--- src/rtl/operand_pair_defs.vh ---
// Shared definitions for the operand pair FIFO.
//   - FSM state codes for the pairing state machine.
//   - Entry width and field positions of one stored pair {x, y, odd}.
// Included inside operand_pair_fifo_pkg so the state codes are visible to
// every file that imports the package; the macros are global once defined.

`ifndef OPERAND_PAIR_DEFS_VH
`define OPERAND_PAIR_DEFS_VH

// One entry is {x[DATA_W-1:0], y[DATA_W-1:0], odd}.
`define OPF_ENTRY_W(dw) (2*(dw)+1)
`define OPF_ODD_BIT     0
`define OPF_Y_LSB       1
`define OPF_X_LSB(dw)   ((dw)+1)

`endif

localparam logic [3:0] S_EXPECT_X = 4'h0;
localparam logic [3:0] S_HAVE_X   = 4'h1;

--- src/rtl/operand_pair_fifo_pkg.sv ---
// Package for operand_pair_fifo.
//   Holds the pairing FSM state type built on the shared state codes.
//   No ports.

package operand_pair_fifo_pkg;

`include "operand_pair_defs.vh"

    typedef enum logic [3:0] {
        ST_EXPECT_X = S_EXPECT_X,
        ST_HAVE_X   = S_HAVE_X
    } state_e;

endpackage

--- src/rtl/operand_pair_fifo_mem.sv ---
// Storage for operand pairs: entry array, read/write pointers and occupancy.
// Ports:
//   clk, rst         clock, asynchronous active-high reset
//   push_i           write wr_data_i at wr_ptr (caller guarantees not full)
//   pop_i            retire the entry at rd_ptr (caller guarantees not empty)
//   wr_data_i        entry to write
//   rd_data_o        entry at rd_ptr, combinational
//   count_o          current occupancy, 0 .. 2**AW

module operand_pair_fifo_mem #(
    parameter int DATA_W = 8,
    parameter int AW     = 2
) (
    input  logic                             clk,
    input  logic                             rst,
    input  logic                             push_i,
    input  logic                             pop_i,
    input  logic [`OPF_ENTRY_W(DATA_W)-1:0]  wr_data_i,
    output logic [`OPF_ENTRY_W(DATA_W)-1:0]  rd_data_o,
    output logic [AW:0]                      count_o
);

    localparam int EW    = `OPF_ENTRY_W(DATA_W);
    localparam int DEPTH = 1 << AW;

    logic [EW-1:0] mem_q [DEPTH];
    logic [AW-1:0] wr_ptr_q, wr_ptr_d;
    logic [AW-1:0] rd_ptr_q, rd_ptr_d;
    logic [AW:0]   count_q,  count_d;

    always_comb begin
        // NOTE: every combinational output gets a default first, so no path
        // leaves it unassigned and no latch is inferred.
        wr_ptr_d = wr_ptr_q;
        rd_ptr_d = rd_ptr_q;
        count_d  = count_q;
        if (push_i) wr_ptr_d = wr_ptr_q + 1'b1;
        if (pop_i)  rd_ptr_d = rd_ptr_q + 1'b1;
        case ({push_i, pop_i})
            2'b10:   count_d = count_q + 1'b1;
            2'b01:   count_d = count_q - 1'b1;
            default: count_d = count_q;
        endcase
    end

    // NOTE: sequential state uses non-blocking assignments so every register
    // samples pre-edge values regardless of statement order.
    always_ff @(posedge clk or posedge rst) begin
        if (rst) begin
            // NOTE: the array is small and must read as zero after reset, so it
            // is reset explicitly; a large RAM would normally be left unreset.
            for (int i = 0; i < DEPTH; i++) mem_q[i] <= '0;
            wr_ptr_q <= '0;
            rd_ptr_q <= '0;
            count_q  <= '0;
        end else begin
            if (push_i) mem_q[wr_ptr_q] <= wr_data_i;
            wr_ptr_q <= wr_ptr_d;
            rd_ptr_q <= rd_ptr_d;
            count_q  <= count_d;
        end
    end

    assign rd_data_o = mem_q[rd_ptr_q];
    assign count_o   = count_q;

endmodule

--- src/rtl/operand_pair_fifo.sv ---
// Operand pair FIFO: pairs a scalar operand stream into (x, y) and buffers
// the pairs for the arithmetic stage. A trailing x flagged by in_last is
// padded with y = 0 and marked odd.
// Ports:
//   clk, rst                   clock, asynchronous active-high reset
//   in_valid/in_ready          input word handshake; in_ready depends only on
//                              the registered occupancy
//   in_data, in_last           operand word, end-of-stream flag
//   out_valid/out_ready        pair handshake at the FIFO head
//   out_x, out_y, out_odd      head pair fields
//   count                      FIFO occupancy
//   stall_cnt                  saturating count of cycles with in_valid while
//                              not ready; built only when the macro
//                              OPERAND_PAIR_FIFO_STALL_CNT_EN is defined,
//                              otherwise tied to zero

module operand_pair_fifo
    import operand_pair_fifo_pkg::*;
#(
    parameter int DATA_W = 8,
    parameter int AW     = 2
) (
    input  logic              clk,
    input  logic              rst,
    input  logic              in_valid,
    output logic              in_ready,
    input  logic [DATA_W-1:0] in_data,
    input  logic              in_last,
    output logic              out_valid,
    input  logic              out_ready,
    output logic [DATA_W-1:0] out_x,
    output logic [DATA_W-1:0] out_y,
    output logic              out_odd,
    output logic [AW:0]       count,
    output logic [15:0]       stall_cnt
);

    localparam int EW    = `OPF_ENTRY_W(DATA_W);
    localparam int DEPTH = 1 << AW;

    state_e            state_q, state_d;
    logic [DATA_W-1:0] x_q, x_d;
    logic              in_accept;
    logic              push;
    logic              pop;
    logic [EW-1:0]     wr_entry;
    logic [EW-1:0]     rd_entry;

    // Ready comes from the registered count only, so a pop never opens the
    // input in the same cycle.
    assign in_ready  = (count != (AW+1)'(DEPTH));
    assign out_valid = (count != '0);
    assign in_accept = in_valid & in_ready;
    assign pop       = out_valid & out_ready;

    always_comb begin
        state_d  = state_q;
        x_d      = x_q;
        push     = 1'b0;
        wr_entry = '0;
        case (state_q)
            ST_EXPECT_X: begin
                if (in_accept) begin
                    if (in_last) begin
                        push     = 1'b1;
                        wr_entry = {in_data, {DATA_W{1'b0}}, 1'b1};
                    end else begin
                        x_d     = in_data;
                        state_d = ST_HAVE_X;
                    end
                end
            end
            ST_HAVE_X: begin
                if (in_accept) begin
                    push     = 1'b1;
                    wr_entry = {x_q, in_data, 1'b0};
                    state_d  = ST_EXPECT_X;
                end
            end
            default: state_d = ST_EXPECT_X;
        endcase
    end

    always_ff @(posedge clk or posedge rst) begin
        if (rst) begin
            state_q <= ST_EXPECT_X;
            x_q     <= '0;
        end else begin
            state_q <= state_d;
            x_q     <= x_d;
        end
    end

    operand_pair_fifo_mem #(
        .DATA_W (DATA_W),
        .AW     (AW)
    ) u_mem (
        .clk       (clk),
        .rst       (rst),
        .push_i    (push),
        .pop_i     (pop),
        .wr_data_i (wr_entry),
        .rd_data_o (rd_entry),
        .count_o   (count)
    );

    assign out_x   = rd_entry[`OPF_X_LSB(DATA_W) +: DATA_W];
    assign out_y   = rd_entry[`OPF_Y_LSB +: DATA_W];
    assign out_odd = rd_entry[`OPF_ODD_BIT];

`ifdef OPERAND_PAIR_FIFO_STALL_CNT_EN
    logic [15:0] stall_cnt_q, stall_cnt_d;

    always_comb begin
        stall_cnt_d = stall_cnt_q;
        if (in_valid && !in_ready && (stall_cnt_q != 16'hFFFF))
            stall_cnt_d = stall_cnt_q + 16'd1;
    end

    always_ff @(posedge clk or posedge rst) begin
        if (rst) stall_cnt_q <= '0;
        else     stall_cnt_q <= stall_cnt_d;
    end

    assign stall_cnt = stall_cnt_q;
`else
    assign stall_cnt = 16'h0000;
`endif

endmodule

--- config.mk ---
export PLATFORM = ihp-sg13g2
export DESIGN_NAME = operand_pair_fifo
export DESIGN_NICKNAME = d
export VERILOG_FILES = /design/src/rtl/operand_pair_fifo_pkg.sv /design/src/rtl/operand_pair_fifo_mem.sv /design/src/rtl/operand_pair_fifo.sv
export VERILOG_INCLUDE_DIRS = /design/src /design/src/rtl
export SDC_FILE = /design/constraint.sdc
export NUM_CORES = 1
export LEC_CHECK = 0
export ABC_CLOCK_PERIOD_IN_PS = 3950
export BUFFER_PORTS_ARGS = -buffer_cell sg13g2_buf_2
export CORE_ASPECT_RATIO = 1.2
export CORE_MARGIN = 24
export CORE_UTILIZATION = 45
export CTS_CLUSTER_DIAMETER = 120
export DETAILED_ROUTE_END_ITERATION = 8
export GPL_TIMING_DRIVEN = 0
export PLACE_DENSITY = 0.64
export SYNTH_ARGS = -nofsm -noshare
export SYNTH_HDL_FRONTEND = slang
export SYNTH_SLANG_ARGS = --single-unit
--- constraint.sdc ---
create_clock -name clk -period 3.95 [get_ports clk]
set_input_delay 0.9875 -clock clk [delete_from_list [all_inputs] [get_ports clk]]
set_output_delay 0.9875 -clock clk [all_outputs]
set_load 0.005 [all_outputs]
==> run_results.csv, run 1 <==
group,metric,value,unit
critical_path,path_delay_family,"buffers and inverters",
routing,drt_first_pass_iters,4,
critical_path,path_cells,"buf_2 -> buf_1 -> buf_1 -> buf_1 -> mux4_1 -> buf_2",
global_routing,antenna_found_initial,0,
timing,rsz0062_at_grt,"false",
global_routing,grt_max_degree,17,
placement,dp_hpwl,9.79,mm
critical_path,critPathCapture,"out_x[6]",
routing,drt-wirelength-per-cell,33.0,um
clock_network,clockBufferDepth,2,
power_and_ir_drop,pwr-share-comb,27.9,%
clock_network,worstSkewPairLatency,0.34,ns
clock_network,path_clk_slew,0.04,ns
power_and_ir_drop,power_density,383,nW/um2
global_routing,grt_pass1_wl,20.2,mm
logic_synthesis,ys_ff_latch,84,
critical_path,cp_num_buf_inv,5,
power_and_ir_drop,ir_drop,3060,uV
critical_path,startpoint,"u_mem.rd_ptr_q[0]$_DFFE_PP0P_",
critical_path,end_kind,"output pin",
timing,drv_fanout,1,
critical_path,max_stage_delay,0.37,ns
finish,area_growth,15.1,%
routing,viasPerCell,6.31,
timing,final.setup_skew,0.00518,ns
power_and_ir_drop,switching_share,20.7,%
clock_network,cts_repair_resize_count,0,
clock_network,cts_setup_buffers,0,
die,dieArea,30700,um2
die,core_area,15700,um2
global_routing,grt_use_total,6.03,%
routing,route.detailed.drc,0,
run_status,violations,"fanout limit",
critical_path,crit_cells,6,
global_routing,grt_pass1_vias,2850,
finish,drive_gt1_share,16.5,%
routing,drt_iter0_drc,128,
clock_network,cts_max_level,4,
logic_synthesis,synth.cell_area,7270,um2
power_and_ir_drop,p_switching,663,uW
placement,placed_area,7910,um2
die,die_width,164,um
logic_synthesis,synth_area_per_cell,25.4,um2
routing,routed_wl,13.0,mm
critical_path,cp_slowest_cell,"buf_1",
logic_synthesis,synth_warnings,1,
timing,finalSetupViolations,0,
global_routing,grt.overflow.total,0,
timing,fmax,339,MHz
finish,nNetsFinal,398,
logic_synthesis,synthCells,286,
power_and_ir_drop,clockPowerShare,16.9,%
routing,vias,2492,
die,ios,51,
clock_network,hold_buffers,0,
clock_network,cts_root_buf,"buf_4",
timing,timing.final.crit_period,2.95,ns
timing,post-route-period-util,74.7,%
critical_path,worstReg2RegStart,"state_q[0]$_DFFE_PP0P_",
placement,place_congestion,0.477,
routing,ant_nets,0,
critical_path,critical_path_required,2.96,ns
clock_network,cts.sinks,84,
timing,fin_tns_setup,0,ns
run_status,status,"complete, but fails checks",
critical_path,rrSetupSlack,2.21,ns
hold_path,hold_path.class,"flop to flop",
critical_path,ff2ff_path_depth,9,
logic_synthesis,synthFlopType,"dfrbpq_1",
hold_path,min_from,"u_mem.mem_q[4]$_DFFE_PP0P_",
power_and_ir_drop,seq_power_share,55.2,%
logic_synthesis,ys_types,27,
power_and_ir_drop,leakagePower,0.517,uW
job,maxCapViolCount,0,
finish,diodes,0,
finish,final_area,8370,um2
timing,relSlewSlack,83.0,%
critical_path,arrival,1.96,ns
critical_path,critPathLaunchType,"flop",
timing,timing_hold_violations_final,0,
placement,io_buffers,33,
critical_path,path_max_fanout,8,
power_and_ir_drop,p_int,2540,uW
critical_path,crit_type,"flop to output pin",
timing,worst_pin_slew,0.426,ns
clock_network,numCtsBuffers,17,
die,initial_core_util,46.2,%
die,rows,36,
clock_network,cts_tree,"done",
die,dieHeight,187,um
critical_path,rr_endpoint,"u_mem.mem_q[1]$_DFFE_PP0P_",
die,nWellTaps,0,
timing,slew_violations,0,
critical_path,cp_common_cell,"buf_1",
logic_synthesis,ys_seq_area_share,56.6,%
==> power groups by stage <==
stage          Clock, uW  Combinational (uW)  Sequential, uW
4_1_cts              551                 911            1770
3_3_place_gp           0                 860            1800
6_report             542                 894            1770
3_5_place_dp           0                 904            1790
2_1_floorplan          0                 657            1760
5_1_grt              583                 969            1800
==> cells in the final DEF (no fill, tap or decap), drive strengths merged <==
| cell type | synthesis | layout |
|---|---|---|
| buf | 34 | 116 |
| dfrbpq | 84 | 84 |
| mux2 | 77 | 77 |
| mux4 | 17 | 17 |
| inv | 4 | 16 |
| tielo | 1 | 16 |
| nand2 | 12 | 12 |
| a21oi | 12 | 12 |
| nand3 | 10 | 10 |
| and3 | 9 | 9 |
| nand3b | 4 | 4 |
| xnor2 | 4 | 4 |
| nor2 | 4 | 4 |
| o21ai | 3 | 3 |
| nor2b | 3 | 3 |
| a22oi | 2 | 2 |
| or2 | 1 | 1 |
| and2 | 1 | 1 |
| xor2 | 1 | 1 |
| nand2b | 1 | 1 |
| and4 | 1 | 1 |
| nor3 | 1 | 1 |
==> Yosys cell counts, types with 3 or more instances <==
library cell,number,share of area (%)
nand3_1,10,1.2
inv_1,4,0.30
dfrbpq_1,84,57
buf_8,7,2.3
xnor2_1,4,0.80
nand3b_1,4,0.70
mux4_1,17,8.9
o21ai_1,3,0.37
and3_1,9,1.6
mux2_1,77,19
nand2_1,12,1.2
nor2b_1,3,0.37
a21oi_1,10,1.2
nor2_1,3,0.30
buf_4,3,0.60
buf_1,22,2.2
==> metrics by stage <==
step	total power, uW	hold slack, ns	utilization [%]	instances	worst slack [ns]
2_1_floorplan	2410	0.287	-	301	1.30
3_3_place_gp	2660	0.306	48.8	334	0.658
3_5_place_dp	2690	0.310	50.3	366	1.35
4_1_cts	3240	0.320	53.2	395	0.933
5_1_grt	3350	0.327	53.2	395	0.849
6_report	3200	0.317	53.2	395	0.998
==> how the worst min path moves through the flow <==
stage / to / cells past startpoint
after floorplan: u_mem.wr_ptr_q[1]$_DFFE_PP0P_ / 1
after global placement: u_mem.wr_ptr_q[1]$_DFFE_PP0P_ / 1
after detailed placement: u_mem.wr_ptr_q[1]$_DFFE_PP0P_ / 1
after CTS: u_mem.wr_ptr_q[1]$_DFFE_PP0P_ / 1
after global routing: u_mem.mem_q[33]$_DFFE_PP0P_ / 1
final: u_mem.mem_q[4]$_DFFE_PP0P_ / 1
==> kinds of logic after synthesis <==
kind of cell | after synthesis | synth area share [%]
compound gates | 17 | 2.32
xor+xnor | 5 | 0.998
buf+inv | 38 | 5.62
flops | 84 | 56.6
mux | 94 | 28.1
other cells | 1 | 0.0998
simple gates | 47 | 6.24
==> registers in the layout, summed over array words and instances, names as in the netlist <==
signal          flops
u_mem.mem_q        68
u_mem.rd_ptr_q      2
u_mem.count_o       3
x_q                 8
u_mem.wr_ptr_q      2
state_q             1
==> layer usage <==
metal	track usage (%)	vias to the layer above	wire, um
Metal5	0	-	0
Metal4	0.0857	0	101
Metal3	10.2	24	6040
Metal2	14.2	1163	6900
Metal1	-	1305	-
==> cell type report <==
type	count	area, um2
fill	828	7370
buffer	34	386
sequential	84	4120
timing repair buffer	65	532
clock inverter	12	65.3
tie	16	116
inverter	4	21.8
clock buffer	17	392
multi-input combinational	163	2740
Power figures use the tool's default switching activity.
==> inputs of run 2 (changes only) <==
--- a/config.mk
+++ b/config.mk
@@ -6,7 +6,8 @@
 export SDC_FILE = /design/constraint.sdc
 export NUM_CORES = 1
 export LEC_CHECK = 0
-export ABC_CLOCK_PERIOD_IN_PS = 3950
+export ABC_AREA = 1
+export ABC_CLOCK_PERIOD_IN_PS = 2950
 export BUFFER_PORTS_ARGS = -buffer_cell sg13g2_buf_2
 export CORE_ASPECT_RATIO = 1.2
 export CORE_MARGIN = 24
==> constraint.sdc (replaced) <==
create_clock -name clk -period 2.95 [get_ports clk]
set_input_delay 0.7375 -clock clk [delete_from_list [all_inputs] [get_ports clk]]
set_output_delay 0.7375 -clock clk [all_outputs]
set_load 0.005 [all_outputs]
==> run 2 against run 1 <==
- the flow still finishes with violations (fanout limit)
- die area is 0.65% higher
- synthesized area up 0.90%
- setup slack got worse by 0.49 ns
- first-iteration DRC count up 130%
- count of clock-buffer cells in the layout stayed put
- sequential power is 36% higher
- sequential share of layout area shrank 0.77 points
- combinational power grew 43%
- via count up 43%
- final cell count grew 48%
- critical path type unchanged
- largest cell class unchanged
==> run_results.csv, run 2 <==
group,metric,value,unit
logic_synthesis,synth.cell_area,7340,um2
logic_synthesis,synth_comb_area_leader,"simple AND/OR/NAND/NOR gates",
routing,drt-wirelength-per-cell,28.3,um
logic_synthesis,synth.area.top_cells,"dfrbpq_1 56%, nand2_1 19%, a21oi_1 6.7%",
finish,ff_latch_area,4120,um2
die,ios,51,
routing,topRoutingLayerUsed,"Metal5",
logic_synthesis,muxShareOfSynthArea,1.98,%
critical_path,critPathLaunchType,"flop",
die,dieArea,30900,um2
routing,ant_nets,0,
critical_path,ff2ff_path_depth,10,
clock_network,hold_buffers,0,
clock_network,worstSkewPairLatency,0.34,ns
clock_network,cts_root_buf,"buf_4",
global_routing,grt_max_degree,17,
critical_path,path_cells,"buf_1 -> buf_1 -> inv_1 -> buf_1 -> buf_1 -> buf_1 -> a21oi_1 -> a22oi_1 -> buf_2",
critical_path,path_max_fanout,8,
clock_network,path_clk_slew,0.04,ns
critical_path,arrival,1.70,ns
routing,drt_iter0_drc,292,
run_status,status,"complete, but fails checks",
clock_network,cts_repair_resize_count,0,
timing,timing_hold_violations_final,0,
power_and_ir_drop,ir_drop,4670,uV
timing,relSlewSlack,88.7,%
timing,fin_tns_setup,0,ns
logic_synthesis,synth_compound_area_share,11.4,%
finish,regMostFlops,"u_mem.mem_q",
timing,drv_fanout,1,
job,maxCapViolCount,0,
logic_synthesis,synth_largest_area_cell,"dfrbpq_1",
critical_path,cp_slowest_cell,"buf_1",
critical_path,cp_num_buf_inv,7,
logic_synthesis,yosys.area_share.simple,23.1,%
finish,nNetsFinal,588,
hold_path,hold_end,"u_mem.mem_q[6]$_DFFE_PP0P_",
logic_synthesis,synth_top_area_share,56.1,%
hold_path,min_from,"u_mem.mem_q[6]$_DFFE_PP0P_",
routing,drt_first_pass_iters,5,
timing,timing.final.crit_period,2.44,ns
placement,place_congestion,0.505,
finish,stdcell_count,585,
finish,layout_commonest_cell,"nand2_1",
timing,final.setup_skew,0.00311,ns
timing,slew_violations,0,
timing,finalSetupViolations,0,
die,dieHeight,188,um
critical_path,cp_common_cell,"buf_1",
finish,fillers,915,
logic_synthesis,synth_warnings,1,
logic_synthesis,synth_most_common_cell,"nand2_1",
clock_network,cts_tree,"done",
critical_path,end_kind,"output pin",
timing,post-route-period-util,82.7,%
global_routing,antenna_found_initial,0,
die,nWellTaps,0,
logic_synthesis,synthCells,467,
die,initial_core_util,46.4,%
routing,routed_wl,16.5,mm
routing,metal3_length,7.50,mm
power_and_ir_drop,total_power,4410,uW
critical_path,rr_endpoint,"u_mem.mem_q[17]$_DFFE_PP0P_",
routing,route.metal4.wl,802,um
logic_synthesis,ys_types,22,
clock_network,numCtsBuffers,17,
routing,vias,3573,
global_routing,grt_pass1_wl,25.1,mm
logic_synthesis,synth_common_cells,"190 x nand2_1, 84 x dfrbpq_1, 54 x a21oi_1",
critical_path,worstReg2RegStart,"u_mem.count_o[0]$_DFFE_PP0P_",
finish,diodes,0,
critical_path,rrSetupSlack,1.37,ns
die,core_area,15800,um2
placement,io_buffers,34,
finish,post-route-util,53.8,%
clock_network,cts_setup_buffers,0,
logic_synthesis,synth_area_per_cell,15.7,um2
timing,worst_pin_slew,0.283,ns
power_and_ir_drop,leakagePower,0.496,uW
routing,route.detailed.drc,0,
routing,viasPerCell,6.11,
global_routing,grt_use_total,7.34,%
power_and_ir_drop,power_density,519,nW/um2
die,die_width,165,um
critical_path,crit_type,"flop to output pin",
timing,whs,0.293,ns
logic_synthesis,ys_ff_latch,84,
die,rows,36,
timing,rsz0062_at_grt,"false",
placement,dp_hpwl,12.8,mm
routing,wl_metal2,8.22,mm
timing,fmax,410,MHz
finish,final_cell_mix,"190 x nand2_1, 84 x dfrbpq_1, 67 x buf_1",
critical_path,critical_path_required,2.21,ns
finish,area_growth,15.9,%
global_routing,grt.overflow.total,0,
hold_path,hold_path.class,"flop to flop",
logic_synthesis,synthXorXnorAreaFrac,1.19,%
logic_synthesis,ys_seq_area_share,56.1,%
logic_synthesis,synthFlopType,"dfrbpq_1",
hold_path,min_path_cells,2,
clock_network,cts.sinks,84,
placement,dp.cells,556,
global_routing,grt_pass1_vias,3635,
finish,largest_reg_flops,68,
critical_path,max_stage_delay,0.21,ns
finish,multi_input_area,2760,um2
clock_network,clockBufferDepth,2,
clock_network,cts_max_level,4,
finish,drive_gt1_share,12.6,%
critical_path,path_delay_family,"buffers and inverters",
run_status,violations,"fanout limit",
## run 2: cell types whose count changed in the layout (fill, tap and decap cells not counted), moves of 7 or more
cell     delta
a22oi_1    +15
nand3_1     -7
mux2_1     -69
nand2_1   +178
a21oi_1    +44
and3_1      -9
mux4_1     -17
o21ai_1    +15
inv_1       +9
buf_1      +13
nor2_1     +18
## run 2: cell families (layout without fill, tap and decap cells)
kind of cell              count (synthesis)  after routing
AOI/OAI and AO/OA                        89             89
muxes                                     8              8
buffers and inverters                    54            157
other                                     1             16
DFF                                      84             84
and+or+nand+nor                         225            225
xor gates and xnor gates                  6              6
## run 2: area by class of cell
type	instances	share of cell area, %
Clock inverter	12	0.768
Clock buffer	17	4.61
Tie cell	16	1.37
Sequential cell	84	48.4
Inverter	17	1.17
Multi-Input combinational cell	328	32.5
Buffer	37	4.12
Timing Repair Buffer	74	7.04
## run 2: tightest hold or removal path: cells and delay by family, from the launching register on
kind               cells  cell delay, ns
AOI/OAI and AO/OA      1            0.04
DFF                    1            0.18
and+or+nand+nor        1            0.04
## run 2: worst max path at each step
stage / to / startpoint / depth (start not counted) / slack [ns]
global placement: u_mem.mem_q[45]$_DFFE_PP0P_ / rst / 2 / -0.06
detailed placement: u_mem.mem_q[17]$_DFFE_PP0P_ / in_last / 11 / 0.86
CTS: out_x[5] / u_mem.rd_ptr_q[1]$_DFFE_PP0P_ / 9 / 0.50
global route: out_x[5] / u_mem.rd_ptr_q[1]$_DFFE_PP0P_ / 9 / 0.40
finish: out_x[5] / u_mem.rd_ptr_q[1]$_DFFE_PP0P_ / 9 / 0.51
floorplan: state_q[0]$_DFFE_PP0P_ / rst / 1 / 0.55
## run 2: report_power, final
group	switching (uW)	internal, uW	total (uW)
Combinational	774	505	1280
Clock	307	421	728
Sequential	168	2240	2410
Total	1250	3160	4410
## run 2: per-layer routing
layer	up-vias	track usage [%]
Metal5	-	0
Metal4	5	0.285
Metal3	111	12.0
Metal2	1677	17.6
Metal1	1780	-
## run 2: through the flow
| stage | setup slack [ns] | area (um2) |
|---|---|---|
| detailed placement | 0.864 | 8040 |
| global placement | -0.0560 | 7750 |
| finish | 0.510 | 8500 |
| CTS | 0.502 | 8500 |
| floorplan | 0.550 | 7440 |
| global route | 0.399 | 8500 |
==> inputs of run 3 (changes only) <==
--- a/config.mk
+++ b/config.mk
@@ -7,7 +7,7 @@
 export NUM_CORES = 1
 export LEC_CHECK = 0
 export ABC_AREA = 1
-export ABC_CLOCK_PERIOD_IN_PS = 2950
+export ABC_CLOCK_PERIOD_IN_PS = 1950
 export BUFFER_PORTS_ARGS = -buffer_cell sg13g2_buf_2
 export CORE_ASPECT_RATIO = 1.2
 export CORE_MARGIN = 24
@@ -15,7 +15,7 @@
 export CTS_CLUSTER_DIAMETER = 120
 export DETAILED_ROUTE_END_ITERATION = 8
 export GPL_TIMING_DRIVEN = 0
-export PLACE_DENSITY = 0.64
+export PLACE_DENSITY = 0.66
 export SYNTH_ARGS = -nofsm -noshare
 export SYNTH_HDL_FRONTEND = slang
 export SYNTH_SLANG_ARGS = --single-unit
==> constraint.sdc (replaced) <==
create_clock -name clk -period 1.95 [get_ports clk]
set_input_delay 0.4875 -clock clk [delete_from_list [all_inputs] [get_ports clk]]
set_output_delay 0.4875 -clock clk [all_outputs]
set_load 0.005 [all_outputs]
==> run 3 against run 2 <==
- highest routed layer unchanged
- die area did not move
- sequential share of layout area fell by 0.58 points
- total power rose by 54%
- clock skew is 0.00052 ns higher
- setup slack worse by 0.39 ns
- the flow still finishes with violations (fanout limit)
- utilization rose by 0.65 points
- cell area rose by 1.2%
- first-iteration DRC count shrank 12%
- final cell count shrank 0.34%
- register-to-register slack got worse by 1.1 ns
==> run_results.csv, run 3 (same netlist as run 2, synthesis figures left out) <==
group,metric,value,unit
run_status,status,"complete, but fails checks",
run_status,violations,"fanout limit",
timing,fmax,546,MHz
timing,fin_tns_setup,0,ns
timing,timing.final.crit_period,1.83,ns
routing,drt_first_pass_iters,4,
routing,drt-wirelength-per-cell,28.6,um
global_routing,antenna_found_initial,0,
critical_path,ff2ff_path_depth,10,
clock_network,clockBufferDepth,2,
timing,timing_hold_violations_final,0,
critical_path,path_delay_family,"buffers and inverters",
critical_path,end_kind,"output pin",
timing,finalSetupViolations,0,
finish,layout_commonest_cell,"nand2_1",
finish,drive_gt1_share,15.8,%
power_and_ir_drop,total_power,6810,uW
routing,metal3_length,7.49,mm
critical_path,startpoint,"u_mem.rd_ptr_q[1]$_DFFE_PP0P_",
die,dieHeight,188,um
finish,post-route-util,54.4,%
clock_network,cts_max_level,4,
clock_network,cts_root_buf,"buf_4",
timing,post-route-period-util,93.9,%
clock_network,cts_setup_buffers,0,
die,dieArea,30900,um2
timing,drv_fanout,1,
global_routing,grt.overflow.total,0,
routing,routed_wl,16.7,mm
die,initial_core_util,46.4,%
hold_path,hold_end,"u_mem.mem_q[42]$_DFFE_PP0P_",
critical_path,rr_endpoint,"u_mem.mem_q[17]$_DFFE_PP0P_",
clock_network,cts_tree,"done",
routing,viasPerCell,6.08,
hold_path,min_from,"u_mem.mem_q[42]$_DFFE_PP0P_",
routing,route.metal4.wl,917,um
finish,stdcell_count,583,
global_routing,grt_use_total,7.58,%
finish,regMostFlops,"u_mem.mem_q",
critical_path,cp_slowest_cell,"dfrbpq_1",
critical_path,arrival,1.34,ns
placement,place_congestion,0.498,
critical_path,cp_common_cell,"buf_8",
placement,dp.cells,554,
critical_path,crit_type,"flop to output pin",
critical_path,max_stage_delay,0.17,ns
finish,diodes,0,
global_routing,grt_pass1_vias,3720,
routing,route.detailed.drc,0,
placement,dp_hpwl,12.7,mm
clock_network,numCtsBuffers,17,
timing,slew_violations,0,
timing,rsz0062_at_grt,"false",
global_routing,grt_pass1_wl,25.5,mm
finish,final_area,8600,um2
finish,largest_reg_flops,68,
critical_path,worstReg2RegStart,"u_mem.count_o[0]$_DFFE_PP0P_",
hold_path,min_path_cells,2,
placement,placed_area,8030,um2
power_and_ir_drop,ir_drop,10500,uV
routing,wl_metal2,8.24,mm
finish,area_growth,17.3,%
hold_path,hold_path.class,"flop to flop",
power_and_ir_drop,power_density,792,nW/um2
die,ios,51,
power_and_ir_drop,leakagePower,0.492,uW
critical_path,rrSetupSlack,0.30,ns
die,core_area,15800,um2
timing,final.setup_skew,0.00363,ns
die,rows,36,
die,nWellTaps,0,
routing,drt_iter0_drc,256,
clock_network,cts.sinks,84,
critical_path,cp_num_buf_inv,7,
clock_network,path_clk_slew,0.03,ns
placement,io_buffers,34,
routing,vias,3544,
finish,final_cell_mix,"190 x nand2_1, 84 x dfrbpq_1, 54 x a21oi_1",
global_routing,grt_max_degree,17,
critical_path,path_max_fanout,8,
critical_path,critical_path_required,1.46,ns
timing,relSlewSlack,87.6,%
timing,worst_pin_slew,0.310,ns
critical_path,critPathLaunchType,"flop",
finish,nNetsFinal,586,
routing,ant_nets,0,
clock_network,worstSkewPairLatency,0.34,ns
die,die_width,165,um
job,maxCapViolCount,0,
critical_path,path_cells,"buf_1 -> buf_8 -> inv_1 -> buf_8 -> buf_2 -> buf_8 -> a21oi_1 -> a22oi_1 -> buf_2",
## run 3: worst max path at each step
stage | endpoint | slack [ns] | cells after the start
final | out_y[6] | 0.12 | 9
after global routing | out_y[6] | 0.007 | 9
after CTS | out_y[6] | 0.02 | 9
after detailed placement | u_mem.mem_q[33]$_DFFE_PP0P_ | 0.02 | 11
after global placement | u_mem.mem_q[46]$_DFFE_PP0P_ | 0.14 | 2
after floorplan | state_q[0]$_DFFE_PP0P_ | 0.52 | 1
## run 3: per-stage QoR
step                      setup WS [ns]  hold slack (ns)
after CTS                        0.0180            0.293
after global routing            0.00750            0.304
final                             0.119            0.291
after global placement            0.143            0.278
after detailed placement         0.0246            0.282
after floorplan                   0.523            0.269
## run 3: cell type report
class | instances | area, um2
buffer | 37 | 359
multi-input combinational | 328 | 2760
clock inverter | 12 | 65.3
sequential | 84 | 4120
tie | 16 | 116
fill | 906 | 7200
inverter | 17 | 107
timing repair buffer | 72 | 686
clock buffer | 17 | 392
## run 3: timing repair
item,in CTS,in global routing
pin swaps,0,1
gates cloned,0,0
hold buffers,0,0
endpoints found under the setup margin,17,15
hold endpoints to repair,0,0
gates resized for setup,17,14
## run 3: report_power, final
part	internal [uW]	switching [uW]
registers	3390	253
logic	874	1210
clock network	638	454
total	4900	1920
## run 3: layer usage
layer	up-vias	part of all wire, %	GRT usage, %
Metal1	1776	-	-
Metal2	1664	49	18.4
Metal3	102	45	12.1
Metal4	2	5.5	0.356
Metal5	-	0.018	0
## run 3: tightest hold or removal path: cells and delay by family (launching register included)
kind / cells / cell delay, ns
AOI/OAI and AO/OA: 1 / 0.04
and+or+nand+nor: 1 / 0.04
DFF: 1 / 0.18
